The PDK used here is ASAP7 with modified .lib files: the timing, capacitance and power values were changed, while the .lef, .gds and wire RC files are unchanged. All results below are for the modified .lib, and differ from what the original PDK gives.

### config.mk
export PLATFORM = asap7
export DESIGN_NAME = alu_serial_seq
export DESIGN_NICKNAME = d
export VERILOG_FILES = /design/src/rtl/alu_pkg.sv /design/src/rtl/alu_serial_seq_slice.sv /design/src/rtl/alu_serial_seq.sv
export SDC_FILE = /design/constraint.sdc
export NUM_CORES = 1
export LEC_CHECK = 0
export BUFFER_PORTS_ARGS = -buffer_cell BUFx2_ASAP7_75t_R
export CAP_MARGIN = 20
export CORE_UTILIZATION = 35
export CORNER = TC
export CTS_CLUSTER_SIZE = 24
export DETAILED_ROUTE_END_ITERATION = 8
export PLACE_DENSITY = 0.58
export SYNTH_ARGS = -nofsm -noshare
export SYNTH_HDL_FRONTEND = slang
export SYNTH_SLANG_ARGS = --single-unit
export TC_NLDM_LIB_FILES = /design/modified/asap7sc7p5t_AO_RVT_TT_nldm_211120.lib /design/modified/asap7sc7p5t_INVBUF_RVT_TT_nldm_220122.lib /design/modified/asap7sc7p5t_OA_RVT_TT_nldm_211120.lib /design/modified/asap7sc7p5t_SIMPLE_RVT_TT_nldm_211120.lib /design/modified/asap7sc7p5t_SEQ_RVT_TT_nldm_220123.lib
### constraint.sdc
# times in ps, capacitances in fF
create_clock -name clk -period 430 [get_ports clk]
set_input_delay 129 -clock clk [delete_from_list [all_inputs] [get_ports clk]]
set_output_delay 129 -clock clk [all_outputs]
set_load 1 [all_outputs]
### src/rtl/alu_pkg.sv
// alu_pkg: shared types for the bit-serial ALU sequencer.
//   alu_op_t     3-bit ALU op code (001 and 111 are unused/illegal)
//   seq_state_t  sequencer FSM states
//   alu_flags_t  {n, z, c, v} result flags
//   is_legal_op  1 when a raw 3-bit code maps to a supported op
//   is_arith_op  1 for ADD/SUB, the only ops where carry/overflow mean anything
package alu_pkg;

  typedef enum logic [2:0] {
    OP_PASS_B = 3'b000,
    OP_ADD    = 3'b010,
    OP_SUB    = 3'b011,
    OP_AND    = 3'b100,
    OP_OR     = 3'b101,
    OP_XOR    = 3'b110
  } alu_op_t;

  typedef enum logic [1:0] {
    IDLE = 2'd0,
    RUN  = 2'd1,
    DONE = 2'd2
  } seq_state_t;

  typedef struct packed {
    logic n;
    logic z;
    logic c;
    logic v;
  } alu_flags_t;

  function automatic logic is_legal_op(input logic [2:0] op);
    return !((op == 3'b001) || (op == 3'b111));
  endfunction

  function automatic logic is_arith_op(input alu_op_t op);
    return (op == OP_ADD) || (op == OP_SUB);
  endfunction

endpackage

### src/rtl/alu_serial_seq_slice.sv
// alu_serial_seq_slice: single-bit ALU cell shared by the serial sequencer.
// Ports:
//   a, b  operand bits
//   ci    carry in (only meaningful for ADD/SUB)
//   sel   op code (alu_pkg::alu_op_t)
//   y     result bit
//   co    carry out; forced to 0 for non-arithmetic ops
module alu_serial_seq_slice
  import alu_pkg::*;
(
  input  logic    a,
  input  logic    b,
  input  logic    ci,
  input  alu_op_t sel,
  output logic    y,
  output logic    co
);

  logic b_eff;
  logic sum;

  always_comb begin
    // SUB is A + ~B + 1: invert B here, the +1 comes from the seeded carry.
    b_eff = (sel == OP_SUB) ? ~b : b;
    sum   = a ^ b_eff ^ ci;
    y     = 1'b0;
    co    = 1'b0;
    case (sel)
      OP_PASS_B: y = b;
      OP_ADD,
      OP_SUB: begin
        y  = sum;
        co = (a & b_eff) | (a & ci) | (b_eff & ci);
      end
      OP_AND:    y = a & b;
      OP_OR:     y = a | b;
      OP_XOR:    y = a ^ b;
      default:   y = 1'b0;
    endcase
  end

endmodule

### src/rtl/alu_serial_seq.sv
// alu_serial_seq: runs WIDTH-bit ALU ops bit-serially (LSB first) through
// one shared 1-bit slice, carrying the carry between bits in a flop.
// Optional build macro: ALU_SEQ_EARLY_TERM_EN -- logic ops (PASS_B/AND/OR/XOR)
// use 4 slices and finish in WIDTH/4+1 cycles; ADD/SUB stay 1 bit/cycle.
// Ports:
//   clk      rising-edge clock
//   reset    synchronous, active-low; clears all state
//   start    request, accepted only while ready=1
//   op_sel   op code, latched on accept
//   a_in     operand A, latched on accept
//   b_in     operand B, latched on accept
//   ready    can accept start this cycle (IDLE or DONE)
//   done     1-cycle pulse, result/flags valid
//   err      with done: op_sel was illegal
//   result   result, held from done until the next accept
//   flags    {N,Z,C,V}, held with result
module alu_serial_seq
  import alu_pkg::*;
#(
  parameter int WIDTH = 64,
  parameter int CNT_W = $clog2(WIDTH)
) (
  input  logic             clk,
  input  logic             reset,
  input  logic             start,
  input  logic [2:0]       op_sel,
  input  logic [WIDTH-1:0] a_in,
  input  logic [WIDTH-1:0] b_in,
  output logic             ready,
  output logic             done,
  output logic             err,
  output logic [WIDTH-1:0] result,
  output logic [3:0]       flags
);

`ifdef ALU_SEQ_EARLY_TERM_EN
  localparam int LANES = 4;
`else
  localparam int LANES = 1;
`endif

  seq_state_t       state_q, state_d;
  logic [CNT_W-1:0] cnt_q, cnt_d;
  logic             carry_q, carry_d;
  logic [WIDTH-1:0] a_q, a_d;
  logic [WIDTH-1:0] b_q, b_d;
  alu_op_t          op_q, op_d;
  logic [WIDTH-1:0] res_q, res_d;
  logic             nz_q, nz_d;
  alu_flags_t       flags_q, flags_d;
  logic             err_q, err_d;

  logic [LANES-1:0] lane_y;
  logic [LANES-1:0] lane_co;
  logic             fast;
  logic             last_step;
  logic             step_nz;

  // Operands are shifted right each step, so lane k always sees bit i+k.
  // Only lane 0 takes the real carry; the extra lanes serve logic ops only.
  for (genvar k = 0; k < LANES; k++) begin : g_lane
    alu_serial_seq_slice u_slice (
      .a  (a_q[k]),
      .b  (b_q[k]),
      .ci ((k == 0) ? carry_q : 1'b0),
      .sel(op_q),
      .y  (lane_y[k]),
      .co (lane_co[k])
    );
  end

  always_comb begin
    fast = 1'b0;
`ifdef ALU_SEQ_EARLY_TERM_EN
    fast = !is_arith_op(op_q);
`endif
    last_step = fast ? (cnt_q == CNT_W'(WIDTH / 4 - 1))
                     : (cnt_q == CNT_W'(WIDTH - 1));
  end

  always_comb begin
    state_d = state_q;
    cnt_d   = cnt_q;
    carry_d = carry_q;
    a_d     = a_q;
    b_d     = b_q;
    op_d    = op_q;
    res_d   = res_q;
    nz_d    = nz_q;
    flags_d = flags_q;
    err_d   = err_q;
    step_nz = 1'b0;

    case (state_q)
      IDLE, DONE: begin
        state_d = IDLE;
        if (start) begin
          cnt_d   = '0;
          res_d   = '0;
          nz_d    = 1'b0;
          flags_d = '0;
          if (is_legal_op(op_sel)) begin
            state_d = RUN;
            a_d     = a_in;
            b_d     = b_in;
            op_d    = alu_op_t'(op_sel);
            carry_d = (op_sel == OP_SUB);
            err_d   = 1'b0;
          end else begin
            // Illegal op short-circuits to DONE without touching the slice.
            state_d = DONE;
            carry_d = 1'b0;
            err_d   = 1'b1;
          end
        end
      end

      RUN: begin
`ifdef ALU_SEQ_EARLY_TERM_EN
        if (fast) begin
          res_d   = {lane_y, res_q[WIDTH-1:4]};
          a_d     = a_q >> 4;
          b_d     = b_q >> 4;
          step_nz = |lane_y;
        end else
`endif
        begin
          res_d   = {lane_y[0], res_q[WIDTH-1:1]};
          a_d     = a_q >> 1;
          b_d     = b_q >> 1;
          step_nz = lane_y[0];
        end
        carry_d = lane_co[0];
        nz_d    = nz_q | step_nz;
        cnt_d   = cnt_q + CNT_W'(1);
        if (last_step) begin
          state_d   = DONE;
          cnt_d     = '0;
          flags_d.n = res_d[WIDTH-1];
          flags_d.z = ~(nz_q | step_nz);
          // carry_q is the carry into the MSB on the final step.
          flags_d.c = is_arith_op(op_q) & lane_co[0];
          flags_d.v = is_arith_op(op_q) & (carry_q ^ lane_co[0]);
        end
      end

      default: state_d = IDLE;
    endcase
  end

  always_ff @(posedge clk) begin
    if (!reset) begin
      state_q <= IDLE;
      cnt_q   <= '0;
      carry_q <= 1'b0;
      a_q     <= '0;
      b_q     <= '0;
      op_q    <= OP_PASS_B;
      res_q   <= '0;
      nz_q    <= 1'b0;
      flags_q <= '0;
      err_q   <= 1'b0;
    end else begin
      state_q <= state_d;
      cnt_q   <= cnt_d;
      carry_q <= carry_d;
      a_q     <= a_d;
      b_q     <= b_d;
      op_q    <= op_d;
      res_q   <= res_d;
      nz_q    <= nz_d;
      flags_q <= flags_d;
      err_q   <= err_d;
    end
  end

  assign ready  = (state_q != RUN);
  assign done   = (state_q == DONE);
  assign err    = done & err_q;
  assign result = res_q;
  assign flags  = flags_q;

endmodule

### asap7_excerpts/config.mk
# Excerpt of asap7/config.mk
# A value set with ?= is a default, which the design's own settings replace.
export DONT_USE_CELLS          = *x1p*_ASAP7* *xp*_ASAP7*
export DONT_USE_CELLS          += SDF* ICG*
export IO_PLACER_H             ?= M4
export IO_PLACER_V             ?= M5
export MIN_ROUTING_LAYER       ?= M2
export MIN_CLK_ROUTING_LAYER   ?= M4
export MAX_ROUTING_LAYER       ?= M7
### asap7_excerpts/tech.lef
# Excerpt of asap7/lef/asap7_tech_1x_201209.lef
LAYER M1
  TYPE ROUTING ;
  DIRECTION VERTICAL ;
  PITCH 0.036 ;
  WIDTH 0.018 ;
END M1
LAYER M2
  TYPE ROUTING ;
  DIRECTION HORIZONTAL ;
  WIDTH 0.018 ;
  PITCH 0.045 0.036 ;
END M2
LAYER M3
  TYPE ROUTING ;
  DIRECTION VERTICAL ;
  PITCH 0.036 ;
  WIDTH 0.018 ;
END M3
LAYER M4
  TYPE ROUTING ;
  DIRECTION HORIZONTAL ;
  PITCH 0.048 ;
  WIDTH 0.024 ;
END M4
LAYER M5
  TYPE ROUTING ;
  DIRECTION VERTICAL ;
  PITCH 0.048 ;
  WIDTH 0.024 ;
END M5
LAYER M6
  TYPE ROUTING ;
  DIRECTION HORIZONTAL ;
  PITCH 0.064 ;
  WIDTH 0.032 ;
END M6
LAYER M7
  TYPE ROUTING ;
  DIRECTION VERTICAL ;
  PITCH 0.064 ;
  WIDTH 0.032 ;
  TYPE ROUTING ;
  DIRECTION VERTICAL ;
END M7
# Excerpt of asap7/lef/asap7sc7p5t_28_R_1x_220121a.lef
SITE asap7sc7p5t
  CLASS CORE ;
  SIZE 0.054 BY 0.270 ;
END asap7sc7p5t
### asap7_excerpts/setRC.tcl
# Excerpt of asap7/setRC.tcl
# Resistance in kohm and capacitance in fF, per um of wire. Final timing uses extracted values instead.
set_layer_rc -layer M2 -resistance 4.62311E-02 -capacitance 1.84542E-01
set_layer_rc -layer M3 -resistance 3.63251E-02 -capacitance 1.53955E-01
set_layer_rc -layer M4 -resistance 2.03083E-02 -capacitance 1.89434E-01
set_layer_rc -layer M5 -resistance 1.93005E-02 -capacitance 1.71593E-01
set_layer_rc -layer M6 -resistance 1.18619E-02 -capacitance 1.76146E-01
set_layer_rc -layer M7 -resistance 1.25311E-02 -capacitance 1.47030E-01
set_wire_rc -signal -resistance 3.23151E-02 -capacitance 1.73323E-01
set_wire_rc -clock -resistance 5.13971E-02 -capacitance 1.44549E-01
### asap7_excerpts/modified/cells.lib
/* modified .lib (not the original values) */
/* An excerpt, not the whole library; the values are the modified ones that the flow read. It holds,
   for a selection of cell families, the type with the most instances after synthesis of run 1. It
   also covers part of the worst setup path after layout of run 1. Delay tables are given for some
   arcs of that path, cut to the rows and columns near its slews and loads. The other tables are
   samples, cut to their first index points. Units and nominal conditions, the same in each file,
   are given once. Other cells, attributes and tables are omitted. */
/* /design/modified/asap7sc7p5t_AO_RVT_TT_nldm_211120.lib (modified) */
library (asap7sc7p5t_AO_RVT_TT_nldm_211120) {
  delay_model : table_lookup;
  capacitive_load_unit (1,ff);
  leakage_power_unit : "1pW";
  time_unit : "1ps";
  voltage_unit : "1V";
  input_threshold_pct_fall : 50;
  input_threshold_pct_rise : 50;
  nom_voltage : 0.7;
  output_threshold_pct_fall : 50;
  output_threshold_pct_rise : 50;
  slew_lower_threshold_pct_fall : 10;
  slew_lower_threshold_pct_rise : 10;
  slew_upper_threshold_pct_fall : 90;
  slew_upper_threshold_pct_rise : 90;
  lu_table_template (delay_template_7x7_x1) {
    variable_1 : input_net_transition;
    variable_2 : total_output_net_capacitance;
  }
  power_lut_template (power_template_7x7_x1) {
    variable_1 : input_transition_time;
    variable_2 : total_output_net_capacitance;
  }
  cell (AO32x1_ASAP7_75t_R) {
    area : 0.11664;
    leakage_power () {
      value : 167.717;
    }
    pin (Y) {
      direction : output;
      function : "(A1 * A2 * A3) + (B1 * B2)";
      timing () {
        related_pin : "A1";
        timing_sense : positive_unate;
        timing_type : combinational;
        cell_rise (delay_template_7x7_x1) {
          index_1 ("5, 10, 20");
          index_2 ("0.72, 1.44, 2.88");
          values ( \
            "26.5948, 31.0057, 38.7338", \
            "28.1491, 32.6244, 40.3497", \
            "31.8364, 36.2999, 44.0246" \
          );
        }
      }
      internal_power () {
        related_pin : "B2";
        when : "(!A1 * !A2 * !A3 * B1)";
        rise_power (power_template_7x7_x1) {
          index_1 ("5, 10");
          index_2 ("0.72, 1.44, 2.88");
          values ( \
            "0.117116, 0.121363, 0.12574", \
            "0.114238, 0.118437, 0.122924" \
          );
        }
      }
    }
    pin (A1) {
      direction : input;
      capacitance : 0.331583;
    }
    pin (A2) {
      direction : input;
      capacitance : 0.275136;
    }
    pin (A3) {
      direction : input;
      capacitance : 0.307116;
    }
    pin (B1) {
      direction : input;
      capacitance : 0.292414;
    }
    pin (B2) {
      direction : input;
      capacitance : 0.264748;
    }
  }
}
/* /design/modified/asap7sc7p5t_INVBUF_RVT_TT_nldm_220122.lib (modified) */
library (asap7sc7p5t_INVBUF_RVT_TT_nldm_211120) {
  lu_table_template (delay_template_7x7_x1) {
    variable_1 : input_net_transition;
    variable_2 : total_output_net_capacitance;
  }
  power_lut_template (power_template_7x7_x1) {
    variable_1 : input_transition_time;
    variable_2 : total_output_net_capacitance;
  }
  cell (BUFx2_ASAP7_75t_R) {
    area : 0.0729;
    leakage_power () {
      value : 361.529;
    }
    pin (Y) {
      direction : output;
      function : "A";
      internal_power () {
        related_pin : "A";
        rise_power (power_template_7x7_x1) {
          index_1 ("5, 10, 20");
          index_2 ("1.44, 2.88");
          values ( \
            "0.199862, 0.20942", \
            "0.19567, 0.204434", \
            "0.186945, 0.19254" \
          );
        }
      }
    }
    pin (A) {
      direction : input;
      capacitance : 0.534279;
    }
  }
  cell (BUFx3_ASAP7_75t_R) {
    area : 0.08748;
    pin (Y) {
      direction : output;
      function : "A";
      timing () {
        related_pin : "A";
        timing_sense : positive_unate;
        timing_type : combinational;
        cell_rise (delay_template_7x7_x1) {
          index_1 ("5, 10, 20, 40, 80");
          index_2 ("1.44, 2.88");
          values ( \
            "26.071, 30.1631", \
            "29.0836, 33.1553", \
            "34.6788, 38.71", \
            "43.5661, 47.7173", \
            "55.5616, 59.9388" \
          );
        }
      }
    }
    pin (A) {
      direction : input;
      capacitance : 0.62959;
    }
  }
  cell (INVx1_ASAP7_75t_R) {
    area : 0.04374;
    leakage_power () {
      value : 138.129;
    }
    pin (Y) {
      direction : output;
      function : "!A";
      timing () {
        related_pin : "A";
        timing_sense : negative_unate;
        timing_type : combinational;
        cell_rise (delay_template_7x7_x1) {
          index_1 ("5, 10, 20");
          index_2 ("0.72, 1.44");
          values ( \
            "6.69994, 9.54601", \
            "8.43838, 11.2674", \
            "11.2454, 14.8105" \
          );
        }
      }
    }
    pin (A) {
      direction : input;
      capacitance : 0.495942;
    }
  }
}
/* /design/modified/asap7sc7p5t_OA_RVT_TT_nldm_211120.lib (modified) */
library (asap7sc7p5t_OA_RVT_TT_nldm_211120) {
  lu_table_template (delay_template_7x7_x1) {
    variable_1 : input_net_transition;
    variable_2 : total_output_net_capacitance;
  }
  cell (OA21x2_ASAP7_75t_R) {
    area : 0.10206;
    leakage_power () {
      value : 229.39;
    }
    pin (Y) {
      direction : output;
      function : "(A1 * B) + (A2 * B)";
      timing () {
        related_pin : "A1";
        timing_sense : positive_unate;
        timing_type : combinational;
        cell_rise (delay_template_7x7_x1) {
          index_1 ("5, 10");
          index_2 ("1.44, 2.88, 5.76");
          values ( \
            "21.6659, 25.4541, 32.029", \
            "23.2281, 27.0137, 33.5805" \
          );
        }
      }
    }
    pin (A1) {
      direction : input;
      capacitance : 0.571325;
    }
    pin (A2) {
      direction : input;
      capacitance : 0.602438;
    }
    pin (B) {
      direction : input;
      capacitance : 0.589834;
    }
  }
}
/* /design/modified/asap7sc7p5t_SIMPLE_RVT_TT_nldm_211120.lib (modified) */
library (asap7sc7p5t_SIMPLE_RVT_TT_nldm_211120) {
  lu_table_template (delay_template_7x7_x1) {
    variable_1 : input_net_transition;
    variable_2 : total_output_net_capacitance;
  }
  cell (AND3x1_ASAP7_75t_R) {
    area : 0.08748;
    leakage_power () {
      value : 190.436;
    }
    pin (Y) {
      direction : output;
      function : "(A * B * C)";
      timing () {
        related_pin : "A";
        timing_sense : positive_unate;
        timing_type : combinational;
        cell_rise (delay_template_7x7_x1) {
          index_1 ("20, 40, 80");
          index_2 ("0.72, 1.44, 2.88");
          values ( \
            "33.8846, 38.7201, 47.1146", \
            "40.2194, 45.2001, 53.7009", \
            "48.7851, 53.7758, 62.3463" \
          );
        }
      }
    }
    pin (A) {
      direction : input;
      capacitance : 0.465906;
    }
    pin (B) {
      direction : input;
      capacitance : 0.436882;
    }
    pin (C) {
      direction : input;
      capacitance : 0.436309;
    }
  }
  cell (MAJx2_ASAP7_75t_R) {
    area : 0.13122;
    leakage_power () {
      value : 279.23;
    }
    pin (Y) {
      direction : output;
      function : "(A * B) + (A * C) + (B * C)";
      timing () {
        related_pin : "A";
        timing_sense : positive_unate;
        timing_type : combinational;
        cell_rise (delay_template_7x7_x1) {
          index_1 ("5, 10");
          index_2 ("1.44, 2.88");
          values ( \
            "24.4233, 28.7571", \
            "26.0858, 30.411" \
          );
        }
      }
    }
    pin (A) {
      direction : input;
      capacitance : 0.537856;
    }
    pin (B) {
      direction : input;
      capacitance : 1.01494;
    }
    pin (C) {
      direction : input;
      capacitance : 0.863109;
    }
  }
  cell (NAND2x1_ASAP7_75t_R) {
    area : 0.08748;
    leakage_power () {
      value : 166.049;
    }
    pin (Y) {
      direction : output;
      function : "(!A) + (!B)";
      timing () {
        related_pin : "A";
        timing_sense : negative_unate;
        timing_type : combinational;
        cell_rise (delay_template_7x7_x1) {
          index_1 ("5, 10");
          index_2 ("0.72, 1.44, 2.88");
          values ( \
            "15.7732, 20.2788, 29.0667", \
            "18.3806, 23.0341, 31.7926" \
          );
        }
      }
    }
    pin (A) {
      direction : input;
      capacitance : 1.01989;
    }
    pin (B) {
      direction : input;
      capacitance : 1.02004;
    }
  }
  cell (NOR2x1_ASAP7_75t_R) {
    area : 0.08748;
    leakage_power () {
      value : 136.224;
    }
    pin (Y) {
      direction : output;
      function : "(!A * !B)";
      timing () {
        related_pin : "A";
        timing_sense : negative_unate;
        timing_type : combinational;
        cell_rise (delay_template_7x7_x1) {
          index_1 ("5, 10");
          index_2 ("0.72, 1.44, 2.88");
          values ( \
            "12.155, 15.8294, 23.068", \
            "14.1242, 17.8276, 25.1039" \
          );
        }
      }
    }
    pin (A) {
      direction : input;
      capacitance : 0.841142;
    }
    pin (B) {
      direction : input;
      capacitance : 0.854431;
    }
  }
  cell (OR3x1_ASAP7_75t_R) {
    area : 0.08748;
    leakage_power () {
      value : 269.687;
    }
    pin (Y) {
      direction : output;
      function : "(A) + (B) + (C)";
      timing () {
        related_pin : "A";
        timing_sense : positive_unate;
        timing_type : combinational;
        cell_rise (delay_template_7x7_x1) {
          index_1 ("5, 10, 20");
          index_2 ("0.72, 1.44, 2.88");
          values ( \
            "21.2875, 26.184, 35.4891", \
            "23.9686, 28.8558, 38.1757", \
            "28.5686, 33.4677, 42.7978" \
          );
        }
      }
    }
    pin (A) {
      direction : input;
      capacitance : 0.467292;
    }
    pin (B) {
      direction : input;
      capacitance : 0.436919;
    }
    pin (C) {
      direction : input;
      capacitance : 0.437145;
    }
  }
  cell (XNOR2x2_ASAP7_75t_R) {
    area : 0.16038;
    leakage_power () {
      value : 456.516;
    }
    pin (Y) {
      direction : output;
      function : "(A * B) + (!A * !B)";
      timing () {
        related_pin : "A";
        timing_sense : positive_unate;
        timing_type : combinational;
        when : "B";
        cell_rise (delay_template_7x7_x1) {
          index_1 ("5, 10, 20");
          index_2 ("1.44, 2.88, 5.76");
          values ( \
            "25.6957, 30.0322, 37.4794", \
            "27.0505, 31.3865, 38.8352", \
            "29.6885, 34.0101, 41.431" \
          );
        }
      }
    }
    pin (A) {
      direction : input;
      capacitance : 0.933749;
    }
    pin (B) {
      direction : input;
      capacitance : 0.902734;
    }
  }
}
/* /design/modified/asap7sc7p5t_SEQ_RVT_TT_nldm_220123.lib (modified) */
library (asap7sc7p5t_SEQ_RVT_TT_nldm_220123) {
  lu_table_template (delay_template_7x7) {
    variable_1 : input_net_transition;
    variable_2 : total_output_net_capacitance;
  }
  power_lut_template (passive_power_template_7x1) {
    variable_1 : input_transition_time;
  }
  cell (DFFHQNx1_ASAP7_75t_R) {
    area : 0.2916;
    leakage_power () {
      value : 314.74;
    }
    pin (QN) {
      direction : output;
      function : "IQN";
      timing () {
        related_pin : "CLK";
        timing_sense : non_unate;
        timing_type : rising_edge;
        cell_rise (delay_template_7x7) {
          index_1 ("20, 40");
          index_2 ("1.44, 2.88");
          values ( \
            "96.474, 109.967", \
            "105.659, 119.162" \
          );
        }
      }
    }
    pin (CLK) {
      direction : input;
      capacitance : 0.488978;
      internal_power () {
        when : "(!D * !QN)";
        fall_power (passive_power_template_7x1) {
          index_1 ("5, 10, 20");
          values ( \
            "0.482023, 0.47914, 0.474185" \
          );
        }
      }
    }
    pin (D) {
      direction : input;
      capacitance : 0.575587;
    }
    ff (IQN,IQNN) {
      clocked_on : "CLK";
      next_state : "!D";
    }
  }
}
Results with the modified .lib:
After elaboration in Yosys (flattened, before gate mapping)
Index checks and enable logic that the tools add are counted.
Widths: inputs -> output; s select.
{ "totals": {"wordCells": 86, "input_bits": 134, "reg_bits": 210, "output_inout_bits": 71} }
{ "classes": {"reduce_logical": 12, "n_addsub": 1, "n_eq_ne": 15, "n_mux": 27, "bitwise_logic": 18} }
{ "ops": {"columns": ["operator", "count"], "rows": [
  ["$pmux 64 s2", 3],
  ["$mux 64", 5],
  ["$eq 3x3->1 const B", 4],
  ["$mux 6", 2],
  ["$pmux 6 s2", 1],
  ["$eq 3x2->1 const B", 3],
  ["$reduce_and 3->1", 3],
  ["$mux 4", 2],
  ["$pmux 4 s2", 1],
  ["$and 1x1->1", 7],
  ["$add 6x1->6 const B", 1],
  ["$eq 6x6->1 const B", 1],
  ["$mux 1", 6],
  ["$mux 2", 3],
  ["$ne 2x2->1 const B", 3],
  ["$pmux 1 s5", 1],
  ["$or 1x1->1", 4],
  ["$pmux 1 s2", 2],
  ["$pmux 2 s2", 1],
  ["$reduce_and 2->1", 2],
  ["$reduce_or 2->1", 2],
  ["$xor 1x1->1", 4],
  ["$eq 3x1->1 const B", 1],
  ["$logic_not 3->1", 1],
  ["7 further kinds", 10]
]} }

Depth between registers and ports, before layout
Gate-level depths: netlist of run 1.
{ "depth": {"ltp_word": 10, "ltp_mapped": 8, "mapped_depth_nobuf": 7} }

Hierarchy
From an unflattened synthesis of run 1, not the netlist that was laid out.
{ "hier_totals": {"hier_cells": 1199, "area_unflattened_um2": 145.042} }
{ "modules_own_cells": {"columns": ["mod", "seq_area_each_um2", "area_per_inst_um2", "cells_each", "n_inst"], "rows": [
  ["alu_serial_seq", 61.236, 142.797, 1177, 1],
  ["alu_serial_seq_slice", 0.000, 2.245, 22, 1]
]} }

Worst setup path before layout of run 1
OpenSTA, ideal clock, no wires.
{ "synth_timing": {"path_type": "register to register", "startpoint": "register state_q[0]", "endpoint": "register flags_q (netlist bit flags[2])", "required_time_ps": 394.8, "path_buffers": 0, "arrival_ps": 392.1, "path_slack_ps": 2.7, "stages_incl_launch_ff": 8, "setup_ps": 35.2, "period_less_slack_ps": 427.3, "cell_sequence": "DFFHQNx1 > INVx2 > AND2x4 > INVx1 > OR4x1 > OR3x1 > OR4x1 > OAI22x1"} }
{ "synth_via": {"elab_chain_cells": 4, "word_cells_on_any_way": 9, "cone_classes": "eq/ne: 4; mux: 1; reduce/logical: 4"} }
{ "synth_rtl": {"columns": ["element", "line_no", "source"], "rows": [
  ["start, declared", "alu_serial_seq.sv:42", "seq_state_t state_q, state_d;"],
  ["start signal, assigned", "alu_serial_seq.sv:164", "state_q <= state_d;"],
  ["$eq 2x2->1 / $logic_not 2->1 (equally long branches)", "alu_serial_seq.sv:94", "case (state_q)"],
  ["$reduce_or 2->1", "alu_serial_seq.sv:94", null],
  ["$ne 2x2->1 (no source line) / $reduce_bool 2->1 (equally long branches)", null, null],
  ["$reduce_and 3->1 (no source line)", null, null],
  ["end signal, assigned", "alu_serial_seq.sv:172", "flags_q <= flags_d;"],
  ["end, declared", "alu_serial_seq.sv:50", "alu_flags_t flags_q, flags_d;"]
]} }
Several ways; a longest one is shown, not always the timed one.
A chain may end at the register's enable or synchronous reset.

Worst setup path after layout of run 1
{ "layout_timing": {"startpoint": "register state_q[0]", "endpoint": "output err"} }
{ "layout_via": {"elab_chain_cells": 2} }
{ "layout_rtl": {"columns": ["element", "line_no", "source"], "rows": [
  ["$eq 2x2->1", "alu_serial_seq.sv:178", "assign done = (state_q == DONE);"],
  ["$and 1x1->1", "alu_serial_seq.sv:179", "assign err = done & err_q;"],
  ["end, declared", "alu_serial_seq.sv:31", "output logic err,"]
]} }
No other way between the ends.

Cells and area after synthesis of run 1, for the excerpt's cell types
{ "synth_cell_usage": {"columns": ["cell_type", "count", "area_um2"], "rows": [
  ["DFFHQNx1", 210, 61.236],
  ["INVx1", 156, 6.823],
  ["AO32x1", 135, 15.746],
  ["BUFx2", 110, 8.019],
  ["OA21x2", 77, 7.859],
  ["AND3x1", 77, 6.736],
  ["NAND2x1", 65, 5.686],
  ["NOR2x1", 58, 5.074],
  ["OR3x1", 8, 0.700],
  ["XNOR2x2", 3, 0.481],
  ["MAJx2", 1, 0.131],
  ["types not in the excerpt (14)", 237, 23.197],
  ["all cells", 1137, 141.688]
]} }

Cell delays on the worst setup path of the routed design of run 1
Extracted parasitics: loads include the wires, and delays are computed at the effective capacitance, not at the whole load.
{ "layout_launch": {"path_type": "register to output", "launch_clock_arrival_ps": 186.5} }
{ "layout_arcs": {"columns": ["cell_type", "arc", "edges", "input_wire_delay_ps", "in_slew_ps", "load_fF", "arc_delay_ps"], "rows": [
  ["DFFHQNx1", "CLK to QN", "rise to rise", 0.0, 27.9, 1.75, 102.9],
  ["BUFx3", "A to Y", "rise to rise", 0.1, 46.8, 2.75, 49.2],
  ["AND3x1", "A to Y", "rise to rise", 0.6, 23.2, 0.93, 36.3],
  ["BUFx3", "A to Y", "rise to rise", 0.1, 19.1, 2.24, 36.2]
]} }
{ "layout_path_end": {"arrival_ps": 412.4, "required_time_ps": 301.0, "path_slack_ps": -111.4} }

Results with the modified .lib:
==> results of run 1 <==
[power breakdown]
| part | internal, mW | total [mW] | switching, mW |
|---|---|---|---|
| Sequential | 0.526 | 0.547 | 0.0210 |
| Combinational | 0.170 | 0.290 | 0.120 |
| Clock | 0.293 | 0.514 | 0.221 |
[critical path: cells and delay by family, from the launching register on]
| kind | cells | cell delay (ps) |
|---|---|---|
| AND/OR/NAND/NOR | 1 | 36 |
| buffers and inverters | 2 | 85 |
| flip-flops | 1 | 103 |
[layer usage]
layer	part of all wire, %	GRT usage, %	wire length (um)
M5	4.6	2.41	159
M6	0	0	0
M7	0	0	0
M2	40	18.2	1380
M3	46	15.0	1590
M4	9.1	2.60	313
[cell usage in the layout, fill, tap and decap left out, types with 2 or more instances in the layout]
cell type    n
BUFx8       26
OA211x2     63
BUFx12f      7
AND3x1      77
OR2x2        2
OR4x1        6
AND2x4       3
XNOR2x2      3
NAND2x2      2
BUFx2      263
INVx1      160
BUFx6f      15
NOR2x1      58
BUFx4        3
OA21x2      77
DFFHQNx1   209
AND4x1       5
INVx3        2
BUFx24       5
BUFx3      120
BUFx16f      6
AO21x1      72
NAND2x1     64
INVx2       13
AND2x2      73
AO32x1     135
AO21x2       3
AOI21x1      2
OR3x1        8
BUFx4f       6
[sequential cells by signal, summed over array words and instances (netlist names)]
signal,cells
state_q,2
a_q,64
b_q,64
op_q,3
cnt_q,6
err_q,1
nz_q,1
flags,4
result,64
carry_q,1
[stage by stage]
| stage | hold WS [ps] | setup TNS [ps] | worst slack (ps) | power, mW |
|---|---|---|---|---|
| 2_1_floorplan | 80.8 | 0 | 2.67 | 0.757 |
| 3_3_place_gp | 85.5 | -652 | -17.0 | 0.802 |
| 3_5_place_dp | 86.0 | -845 | -20.2 | 0.802 |
| 4_1_cts | 7.02 | -3449 | -124 | 1.33 |
| 5_1_grt | 0.0216 | -7608 | -139 | 1.40 |
| 6_report | 18.1 | -4458 | -111 | 1.35 |
[worst paths after layout]
| path | slack [ps] | cells after the start | endpoint |
|---|---|---|---|
| setup reg to reg | -31 | 8 | b_q[34]$_SDFFE_PN0P_ |
| hold / removal | 18 | 4 | a_q[63]$_SDFFE_PN0P_ |
| hold reg to reg | 89 | 1 | cnt_q[5]$_SDFFE_PN0P_ |
| setup / recovery | -111 | 3 | err |
[what timing repair did]
item	in CTS	in global routing
gates cloned	0	19
setup buffers	26	10
gates resized for setup	77	36
hold buffers	131	0
endpoints found under the hold margin	142	0
endpoints found under the setup margin	71	188
pin swaps	1	1
[kinds of logic (layout without fill, tap and decap cells)]
family	after synthesis	after routing
AO/OA/AOI/OAI	352	354
adder cells (fa/ha/maj)	1	1
buffers and inverters	272	627
XOR/XNOR	4	4
flip-flops	210	210
AND/OR/NAND/NOR	298	299
[cell type report]
type,instances,area (um2)
tap,148,4.32
clock buffer,30,5.29
inverter,157,6.94
multi-input combinational,658,65.5
clock inverter,19,1.06
fill,1990,219
sequential,210,61.3
timing repair buffer,421,38.1
==> results.txt, run 1 <==
Hold Startpoint: a_in[63]
# DRC: 0
Slowest Stage Delay on Critical Path: 103 ps
Cells after Synth: 1,137
most frequent CP cell: BUFx3
cts bufs inserted: 28
Critical Path RT: 301 ps
routed len/inst: 2.09 um
Worst EP arrival: 412 ps
Pwr Density: 7400 nW/um2
Worst-path clk slew: 28 ps
diodes inserted: 0
Final period util: 126%
Antenna Nets Post-Route: 0
Final setup viols: 183
top cell type's share of synthesized area: 43.2%
Commonest cells post-synth: DFFHQNx1, INVx1, AO32x1
#FFs+latches synth: 210
Cell Chain, Critical Path: BUFx3 > AND3x1 > BUFx3
Worst-Margin Slew: 194 ps
CTS Buffer Depth: 3
DRT Pass-1 Iters: 4
crit-path max FO: 4
Via density: 7.07
count leader, synth: DFFHQNx1
Global Route Usage Sum: 7.81%
Root Buffer: BUFx4
nets: 1,610
largest net degree at the start of global routing: 188
async set or reset register ratio after synthesis: 0%
GPL Wtd Cong: 0.525
final slew viol count: 0
Seq/Total Area, Yosys: 43.2%
crit path launch type: register
fmax: 1850 MHz
Worst-Skew Late Latency: 187 ps
clock skew: 13.5 ps
fin cells: 1,643
gr ovfl total: 0
synth unique cells: 25
Mapped Area: 142 um2
DP HPWL: 2000 um
Sink Count: 210
drt total wl: 3440 um
first-pass GRT wire length: 5090 um
core box area: 401 um2
H-tree depth: 1
IO Pins: 205
design area: 182 um2
XOR/XNOR Fraction of Synth Area: 0.453%
placed cell area: 157 um2
launching point of the worst reg2reg path: state_q[0]$_SDFFE_PN0P_
syn_nets: 1,271
clock period minus worst slack: 541 ps
Worst Setup End Kind: output pin
Hold Violations, Final: 0
status: finished, violations left
Main synth FF type: DFFHQNx1
die area: 489 um2
violated checks: negative setup slack
LEAKAGE: 356 nW
slowest stage cell, crit path: DFFHQNx1
Compound-Gate Fraction of Synth Area: 26.7%
unrepaired setup endpoints after global routing: yes
CP startpoint: state_q[0]$_SDFFE_PN0P_
Die X: 22.1 um
Ys Warns: 1
leading area contributor after synthesis: DFFHQNx1
top cells by area, synth: DFFHQNx1, AO32x1, BUFx2
Max-slew headroom: 39.2%
Port Buffer Count: 204
worst hold path class: primary input to register
synthesis-to-layout area growth: 28.8%
number of global-route vias before repair: 10.5k
Rows: 74
maximum VDD drop: 2.73 mV
via count: 11.6k
CP Class: register to output pin
die height: 22.1 um
simple-gate share of the synthesized area: 18.6%
synthesized-area fraction occupied by adder cells: 0.0926%
Mapped Avg Cell Area: 0.125 um2
Max-Cap Viols: 0
total placed cells including tap cells: 1,407
largest family of logic cells by synthesized area: compound AO/OA/AOI/OAI gates
Final WS setup: -111 ps
share of cells above drive strength 1: 46.6%
CTS tree: built
Finished Core Util: 45.5%
DR iter-0 viols: 390
Initial Util: 35.3%
Note: power is estimated with default switching activity, not from simulation.
==> inputs of run 2 (changes only) <==
Settings changed: CTS_BUF_LIST from default to BUFx8_ASAP7_75t_R.
Results with the modified .lib:
==> run 2 against run 1 <==
Net effect: the flow still finishes with violations (negative setup slack); critical path depth up 2; worst hold slack better by 0.63 ps; flip-flop and latch count unchanged; sequential share of layout area up 1.5 points; register-to-register slack worse by 15 ps; cell area down 4.2%; power down 0.75%; die area unchanged; routed wire length up 3.1%; via count down 5.1%; non-clock buffer count down 128; clock skew down 3.7 ps.
==> results.txt, run 2 (same netlist as run 1, synthesis figures left out) <==
IO Pins: 205 (unchanged)
CTS Buffer Depth: 3 (unchanged)
routed len/inst: 2.34 um (was 2.09 um)
M4 wire len: 325 um (was 313 um)
launching point of the worst reg2reg path: state_q[0]$_SDFFE_PN0P_ (unchanged)
Final WS setup: -77.1 ps (was -111 ps)
Slowest Stage Delay on Critical Path: 97 ps (was 103 ps)
Fin Setup TNS: -3989 ps (was -4458 ps)
WHS Endpoint: a_q[63]$_SDFFE_PN0P_ (unchanged)
Critical Path RT: 301 ps (about the same)
Worst-Margin Slew: 195 ps (was 194 ps)
Pwr Density: 7670 nW/um2 (was 7400 nW/um2)
synthesis-to-layout area growth: 23.3% (was 28.8%)
placed cell area: 157 um2 (unchanged)
Max-slew headroom: 39.1% (was 39.2%)
Worst-Skew Late Latency: 155 ps (was 187 ps)
share of cells above drive strength 1: 41.6% (was 46.6%)
GPL Wtd Cong: 0.525 (unchanged)
number of global-route vias before repair: 9,725 (was 10.5k)
Switch Pwr: 0.365 mW (was 0.362 mW)
Rows: 74 (unchanged)
Reg2Reg Depth: 8 (unchanged)
first-pass GRT wire length: 4900 um (was 5090 um)
Hold Startpoint: a_in[63] (unchanged)
Hold Violations, Final: 0 (unchanged)
wl on M2: 1420 um (was 1380 um)
Port Buffer Count: 204 (unchanged)
most frequent cells in the layout: DFFHQNx1, INVx1, AO32x1, BUFx2, BUFx3 (was BUFx2, DFFHQNx1, INVx1)
Switching Fraction: 27.2% (was 26.8%)
final slew viol count: 0 (unchanged)
clock skew: 9.75 ps (was 13.5 ps)
Sink Count: 210 (unchanged)
CP Class: register to output pin (unchanged)
Worst-path clk slew: 26 ps (was 28 ps)
Seq pwr share: 40.8% (was 40.5%)
Clock Power Share: 37.4% (was 38.0%)
Root Buffer: BUFx8 (was BUFx4)
die area: 489 um2 (unchanged)
commonest non-fill, non-tap cell in the layout: DFFHQNx1 (was BUFx2)
core box area: 401 um2 (unchanged)
Initial Util: 35.3% (unchanged)
worst hold path class: primary input to register (unchanged)
RR Endpoint: result[31]$_SDFFE_PN0P_ (was b_q[34]$_SDFFE_PN0P_)
crit path launch type: register (unchanged)
Final setup viols: 127 (was 183)
unrepaired setup endpoints after global routing: yes (unchanged)
pre-CTS setup slack: -20.2 ps (unchanged)
diodes inserted: 0 (unchanged)
crit-path max FO: 6 (was 4)
CTS tree: built (unchanged)
fin cells: 1,514 (was 1,643)
Int Power: 0.976 mW (was 0.989 mW)
maximum VDD drop: 2.25 mV (was 2.73 mV)
design area: 175 um2 (was 182 um2)
M3 wire len: 1630 um (was 1590 um)
Worst EP arrival: 378 ps (was 412 ps)
nets: 1,481 (was 1,610)
die height: 22.1 um (unchanged)
slowest stage cell, crit path: DFFHQNx1 (unchanged)
LEAKAGE: 341 nW (was 356 nW)
Antenna Nets Post-Route: 0 (unchanged)
cell depth of the worst hold path: 3 (was 4)
gr ovfl total: 0 (unchanged)
Logic pwr share: 21.8% (was 21.5%)
R2R Setup Slk: -46 ps (was -31 ps)
Cell Chain, Critical Path: BUFx3 > INVx2 > AND2x4 > INVx5 > BUFx6f (was BUFx3 > AND3x1 > BUFx3)
drt total wl: 3540 um (was 3440 um)
H-tree depth: 1 (unchanged)
largest net degree at the start of global routing: 188 (unchanged)
Die X: 22.1 um (unchanged)
fmax: 1970 MHz (was 1850 MHz)
via count: 11.0k (was 11.6k)
DR iter-0 viols: 416 (was 390)
FILL cells: 2,007 (was 1,990)
Worst Setup End Kind: output pin (unchanged)
DRT Pass-1 Iters: 4 (unchanged)
clock period minus worst slack: 507 ps (was 541 ps)
# DRC: 0 (unchanged)
Final period util: 118% (was 126%)
total placed cells including tap cells: 1,407 (unchanged)
WHS: 18.8 ps (was 18.1 ps)
Global Route Usage Sum: 7.58% (was 7.81%)
violated checks: negative setup slack (unchanged)
cts bufs inserted: 28 (unchanged)
status: finished, violations left (unchanged)
Max-Cap Viols: 0 (unchanged)
Via density: 7.28 (was 7.07)
DP HPWL: 2000 um (unchanged)
-- run 2: changes by cell type in the layout (fill, tap and decap cells not counted), sizes merged --
| cell | previous run | this run |
|---|---|---|
| INV | 176 | 177 |
| BUF | 451 | 322 |
| AND2 | 77 | 76 |
-- run 2: power groups by stage --
| stage | Sequential, mW | Combinational (mW) | Clock [mW] |
|---|---|---|---|
| CTS | 0.548 | 0.236 | 0.510 |
| finish | 0.548 | 0.292 | 0.501 |
| global route | 0.550 | 0.306 | 0.531 |
| detailed placement | 0.568 | 0.234 | 0 |
| floorplan | 0.565 | 0.192 | 0 |
| global placement | 0.569 | 0.233 | 0 |
-- run 2: final cells by class --
type | instances | area (um2) | share of cell area, %
clock buffers | 29 | 5.07 | 2.90
multi-input cells | 657 | 65.3 | 37.4
well taps | 148 | 4.32 | 2.47
inverters | 157 | 6.94 | 3.97
repair buffers | 293 | 30.7 | 17.6
clock inverters | 20 | 1.17 | 0.668
flip-flops and latches | 210 | 61.3 | 35.1
-- run 2: timing repair --
item / 4_1_cts / 5_1_grt
hold buffers: 0 / 1
setup buffers: 7 / 15
gates resized for setup: 64 / 61
setup endpoints to repair: 60 / 265
cloned: 0 / 35
hold endpoints to repair: 0 / 1
pin swaps: 1 / 7
-- run 2: worst max-delay path, delay by kind of cell, from the launching register on --
family	cells	cell delay, ps
AND/OR/NAND/NOR	1	27
buffers and inverters	4	98
flip-flops	1	97
-- run 2: worst max path at each step --
stage / cells after the start / startpoint / slack (ps) / to
CTS: 3 / state_q[0]$_SDFFE_PN0P_ / -85 / err
floorplan: 7 / state_q[0]$_SDFFE_PN0P_ / 3 / flags[2]$_SDFFE_PN0P_
finish: 5 / state_q[0]$_SDFFE_PN0P_ / -77 / ready
global placement: 7 / op_sel[2] / -17 / a_q[12]$_SDFFE_PN0P_
global route: 5 / state_q[0]$_SDFFE_PN0P_ / -95 / ready
detailed placement: 7 / op_sel[2] / -20 / a_q[11]$_SDFFE_PN0P_
-- run 2: metal layers --
metal / GRT usage, % / part of all wire [%] / vias to the layer above
M4: 2.78 / 9.2 / 143
M7: 0 / 0 / -
M1: - / - / 4375
M6: 0 / 0 / 0
M5: 2.48 / 4.6 / 0
M2: 18.2 / 40 / 5936
M3: 13.9 / 46 / 567
-- run 2: through the flow --
step | utilization, % | total power, mW
CTS | 41.0 | 1.29
global route | 43.5 | 1.39
floorplan | - | 0.757
global placement | 39.1 | 0.802
detailed placement | 39.1 | 0.802
finish | 43.5 | 1.34
==> inputs of run 3 (changes only) <==
--- a/config.mk
+++ b/config.mk
@@ -14,5 +14,7 @@
 export DETAILED_ROUTE_END_ITERATION = 8
-export PLACE_DENSITY = 0.58
+export PLACE_DENSITY = 0.56
 export SYNTH_ARGS = -nofsm -noshare
 export SYNTH_HDL_FRONTEND = slang
+export SYNTH_HIERARCHICAL = 1
+export SYNTH_MINIMUM_KEEP_SIZE = 0
 export SYNTH_SLANG_ARGS = --single-unit
==> constraint.sdc (replaced) <==
# times in ps, capacitances in fF
create_clock -name clk -period 603 [get_ports clk]
set_input_delay 180.9 -clock clk [delete_from_list [all_inputs] [get_ports clk]]
set_output_delay 180.9 -clock clk [all_outputs]
set_load 10 [all_outputs]
Results with the modified .lib:
==> run 3 against run 2 <==
Net effect: the flow now finishes without violations; power shrank 36%; worst hold slack gained 46 ps; via count grew 1.3%; final cell count shrank 1.1%; combinational power shrank 49%; routed wire length shrank 3.8%; clock power shrank 33%; core utilization shrank 3.4 points; flip-flop and latch count is the same.
==> results.txt, run 3 <==
diodes inserted: 0 (unchanged)
clock period minus worst slack: 598 ps
gr ovfl total: 0 (unchanged)
wl on M2: 1440 um (was 1420 um)
Initial Util: 35.3% (about the same)
Worst Setup End Kind: output pin (unchanged)
DR iter-0 viols: 344 (was 416)
nets: 1,469 (was 1,481)
status: finished clean (was finished, violations left)
Mapped Avg Cell Area: 0.121 um2 (was 0.125 um2)
fmax: 1670 MHz
Pwr Density: 5200 nW/um2 (was 7670 nW/um2)
top cells by area, synth: DFFHQNx1, OA21x2, AND3x1 (was DFFHQNx1, AO32x1, BUFx2)
H-tree depth: 1 (unchanged)
Seq pwr share: 43.6% (was 40.8%)
Die X: 22.4 um (was 22.1 um)
crit path launch type: register (unchanged)
Logic pwr share: 17.3% (was 21.8%)
routed len/inst: 2.28 um (was 2.34 um)
M3 wire len: 1470 um (was 1630 um)
Main synth FF type: DFFHQNx1 (unchanged)
FILL cells: 2,098 (was 2,007)
Via density: 7.45 (was 7.28)
Int Power: 0.626 mW (was 0.976 mW)
Seq/Total Area, Yosys: 42.2% (was 43.2%)
Cells after Synth: 1,199 (was 1,137)
Root Buffer: BUFx8 (unchanged)
area of the multi-input gates: 65.3 um2 (about the same)
M4 wire len: 321 um (was 325 um)
async set or reset register ratio after synthesis: 0% (unchanged)
IO Pins: 205 (unchanged)
most frequent cells in the layout: INVx1, DFFHQNx1, AND3x1 (was DFFHQNx1, INVx1, AO32x1, BUFx2, BUFx3)
share of cells above drive strength 1: 41.8% (was 41.6%)
CTS Buffer Depth: 3 (unchanged)
commonest non-fill, non-tap cell in the layout: INVx1 (was DFFHQNx1)
Sink Count: 210 (unchanged)
Worst-Skew Late Latency: 158 ps (was 155 ps)
Hold Violations, Final: 0 (unchanged)
Ys Warns: 33 (was 1)
Final period util: 99.2%
Worst-Margin Slew: 269 ps (was 195 ps)
Critical Path RT: 422 ps (was 301 ps)
CTS tree: built (unchanged)
final slew viol count: 0 (unchanged)
Max-Cap Viols: 0 (unchanged)
syn_nets: 1,333 (was 1,271)
worst hold path class: primary input to register (unchanged)
Final setup viols: 0 (was 127)
Final Power: 0.858 mW (was 1.34 mW)
Mapped Area: 145 um2 (was 142 um2)
cts bufs inserted: 27 (was 28)
Clock Power Share: 39.1% (was 37.4%)
Switching Fraction: 27.0% (was 27.2%)
synthesis-to-layout area growth: 13.7% (was 23.3%)
unrepaired setup endpoints after global routing: yes (unchanged)
maximum VDD drop: 1.64 mV (was 2.25 mV)
DP HPWL: 2070 um (was 2000 um)
total placed cells including tap cells: 1,451 (was 1,407)
die height: 22.4 um (was 22.1 um)
Worst-path clk slew: 28 ps (was 26 ps)
Switch Pwr: 0.232 mW (was 0.365 mW)
#FFs+latches synth: 210 (unchanged)
Rows: 75 (was 74)
clock skew: 13.1 ps (was 9.75 ps)
Max-slew headroom: 15.8% (was 39.1%)
largest net degree at the start of global routing: 131 (was 188)
crit-path max FO: 6 (unchanged)
fin cells: 1,498 (was 1,514)
LEAKAGE: 289 nW (was 341 nW)
count leader, synth: INVx1 (was DFFHQNx1)
Worst EP arrival: 417 ps (was 378 ps)
first-pass GRT wire length: 5310 um (was 4900 um)
Port Buffer Count: 204 (unchanged)
DRT Pass-1 Iters: 4 (unchanged)
number of global-route vias before repair: 10.1k (was 9,725)
WHS: 64.7 ps (was 18.8 ps)
die area: 500 um2 (was 489 um2)
GPL Wtd Cong: 0.540 (was 0.525)
# DRC: 0 (unchanged)
core box area: 411 um2 (was 401 um2)
hold-fix buffers at CTS: 0 (unchanged)
Antenna Nets Post-Route: 0 (unchanged)
drt total wl: 3410 um (was 3540 um)
Global Route Usage Sum: 7.96% (was 7.58%)
via count: 11.2k (was 11.0k)
top cell type's share of synthesized area: 42.2% (was 43.2%)
Commonest cells post-synth: INVx1, DFFHQNx1, AND3x1 (was DFFHQNx1, INVx1, AO32x1)
leading area contributor after synthesis: DFFHQNx1 (unchanged)
synth unique cells: 29 (was 25)
CP Class: register to output pin (unchanged)
register area: 61.3 um2 (about the same)
## run 3: through the flow
stage	util (%)	area (um2)	TNS, ps	setup WS (ps)
floorplan	-	145	0	122
global placement	38.3	158	0	103
detailed placement	38.3	158	0	97.5
CTS	39.9	164	-2.15	-2.15
global route	40.1	165	-18.6	-13.3
finish	40.1	165	0	5.08
## run 3: final cells by class
cell class              count  area share, %
clock buffers              27           2.87
clock inverters            15          0.637
well taps                 150           2.65
multi-input cells         655           39.6
flip-flops and latches    210           37.2
inverters                 215           5.75
repair buffers            226           11.3
## run 3: timing repair
| item | CTS | global route |
|---|---|---|
| setup buffers | 3 | 0 |
| setup endpoints to repair | 3 | 2 |
| gates resized for setup | 7 | 2 |
## run 3: worst paths after layout
check	start	endpoint	slack (ps)	cells after the start
setup / recovery	state_q[0]$_SDFFE_PN0P_	err	5	3
hold / removal	b_in[49]	b_q[49]$_SDFFE_PN0P_	65	3
setup reg to reg	state_q[0]$_SDFFE_PN0P_	a_q[28]$_SDFFE_PN0P_	67	8
hold reg to reg	flags[3]$_SDFFE_PN0P_	flags[3]$_SDFFE_PN0P_	97	2
## run 3: power groups by stage
| stage | clock network (mW) | registers (mW) | logic [mW] |
|---|---|---|---|
| 3_5_place_dp | 0 | 0.389 | 0.142 |
| 5_1_grt | 0.356 | 0.375 | 0.156 |
| 4_1_cts | 0.341 | 0.374 | 0.144 |
| 3_3_place_gp | 0 | 0.389 | 0.142 |
| 6_report | 0.336 | 0.374 | 0.148 |
| 2_1_floorplan | 0 | 0.389 | 0.120 |
## run 3: cells by family after synthesis
kind of cell | share of synthesized area, %
compound gates | 26.6
xor+xnor | 0.442
fa+ha+maj | 0.101
buf+inv | 12.7
flops | 42.2
simple gates | 17.9
## run 3: layer usage
layer  share of wire [%]  vias up  global-route usage [%]
M7                     0        -                       0
M6                     0        0                       0
M5                   5.1        0                    2.65
M4                   9.4      144                    2.57
M3                    43      640                    14.0
M2                    42     5987                    20.1
M1                     -     4390                       -
## run 3: critical path: stages, from the launching register on
cell and delay, ps:
DFFHQNx2 128, BUFx3 56, AND3x1 29, BUFx6f 44
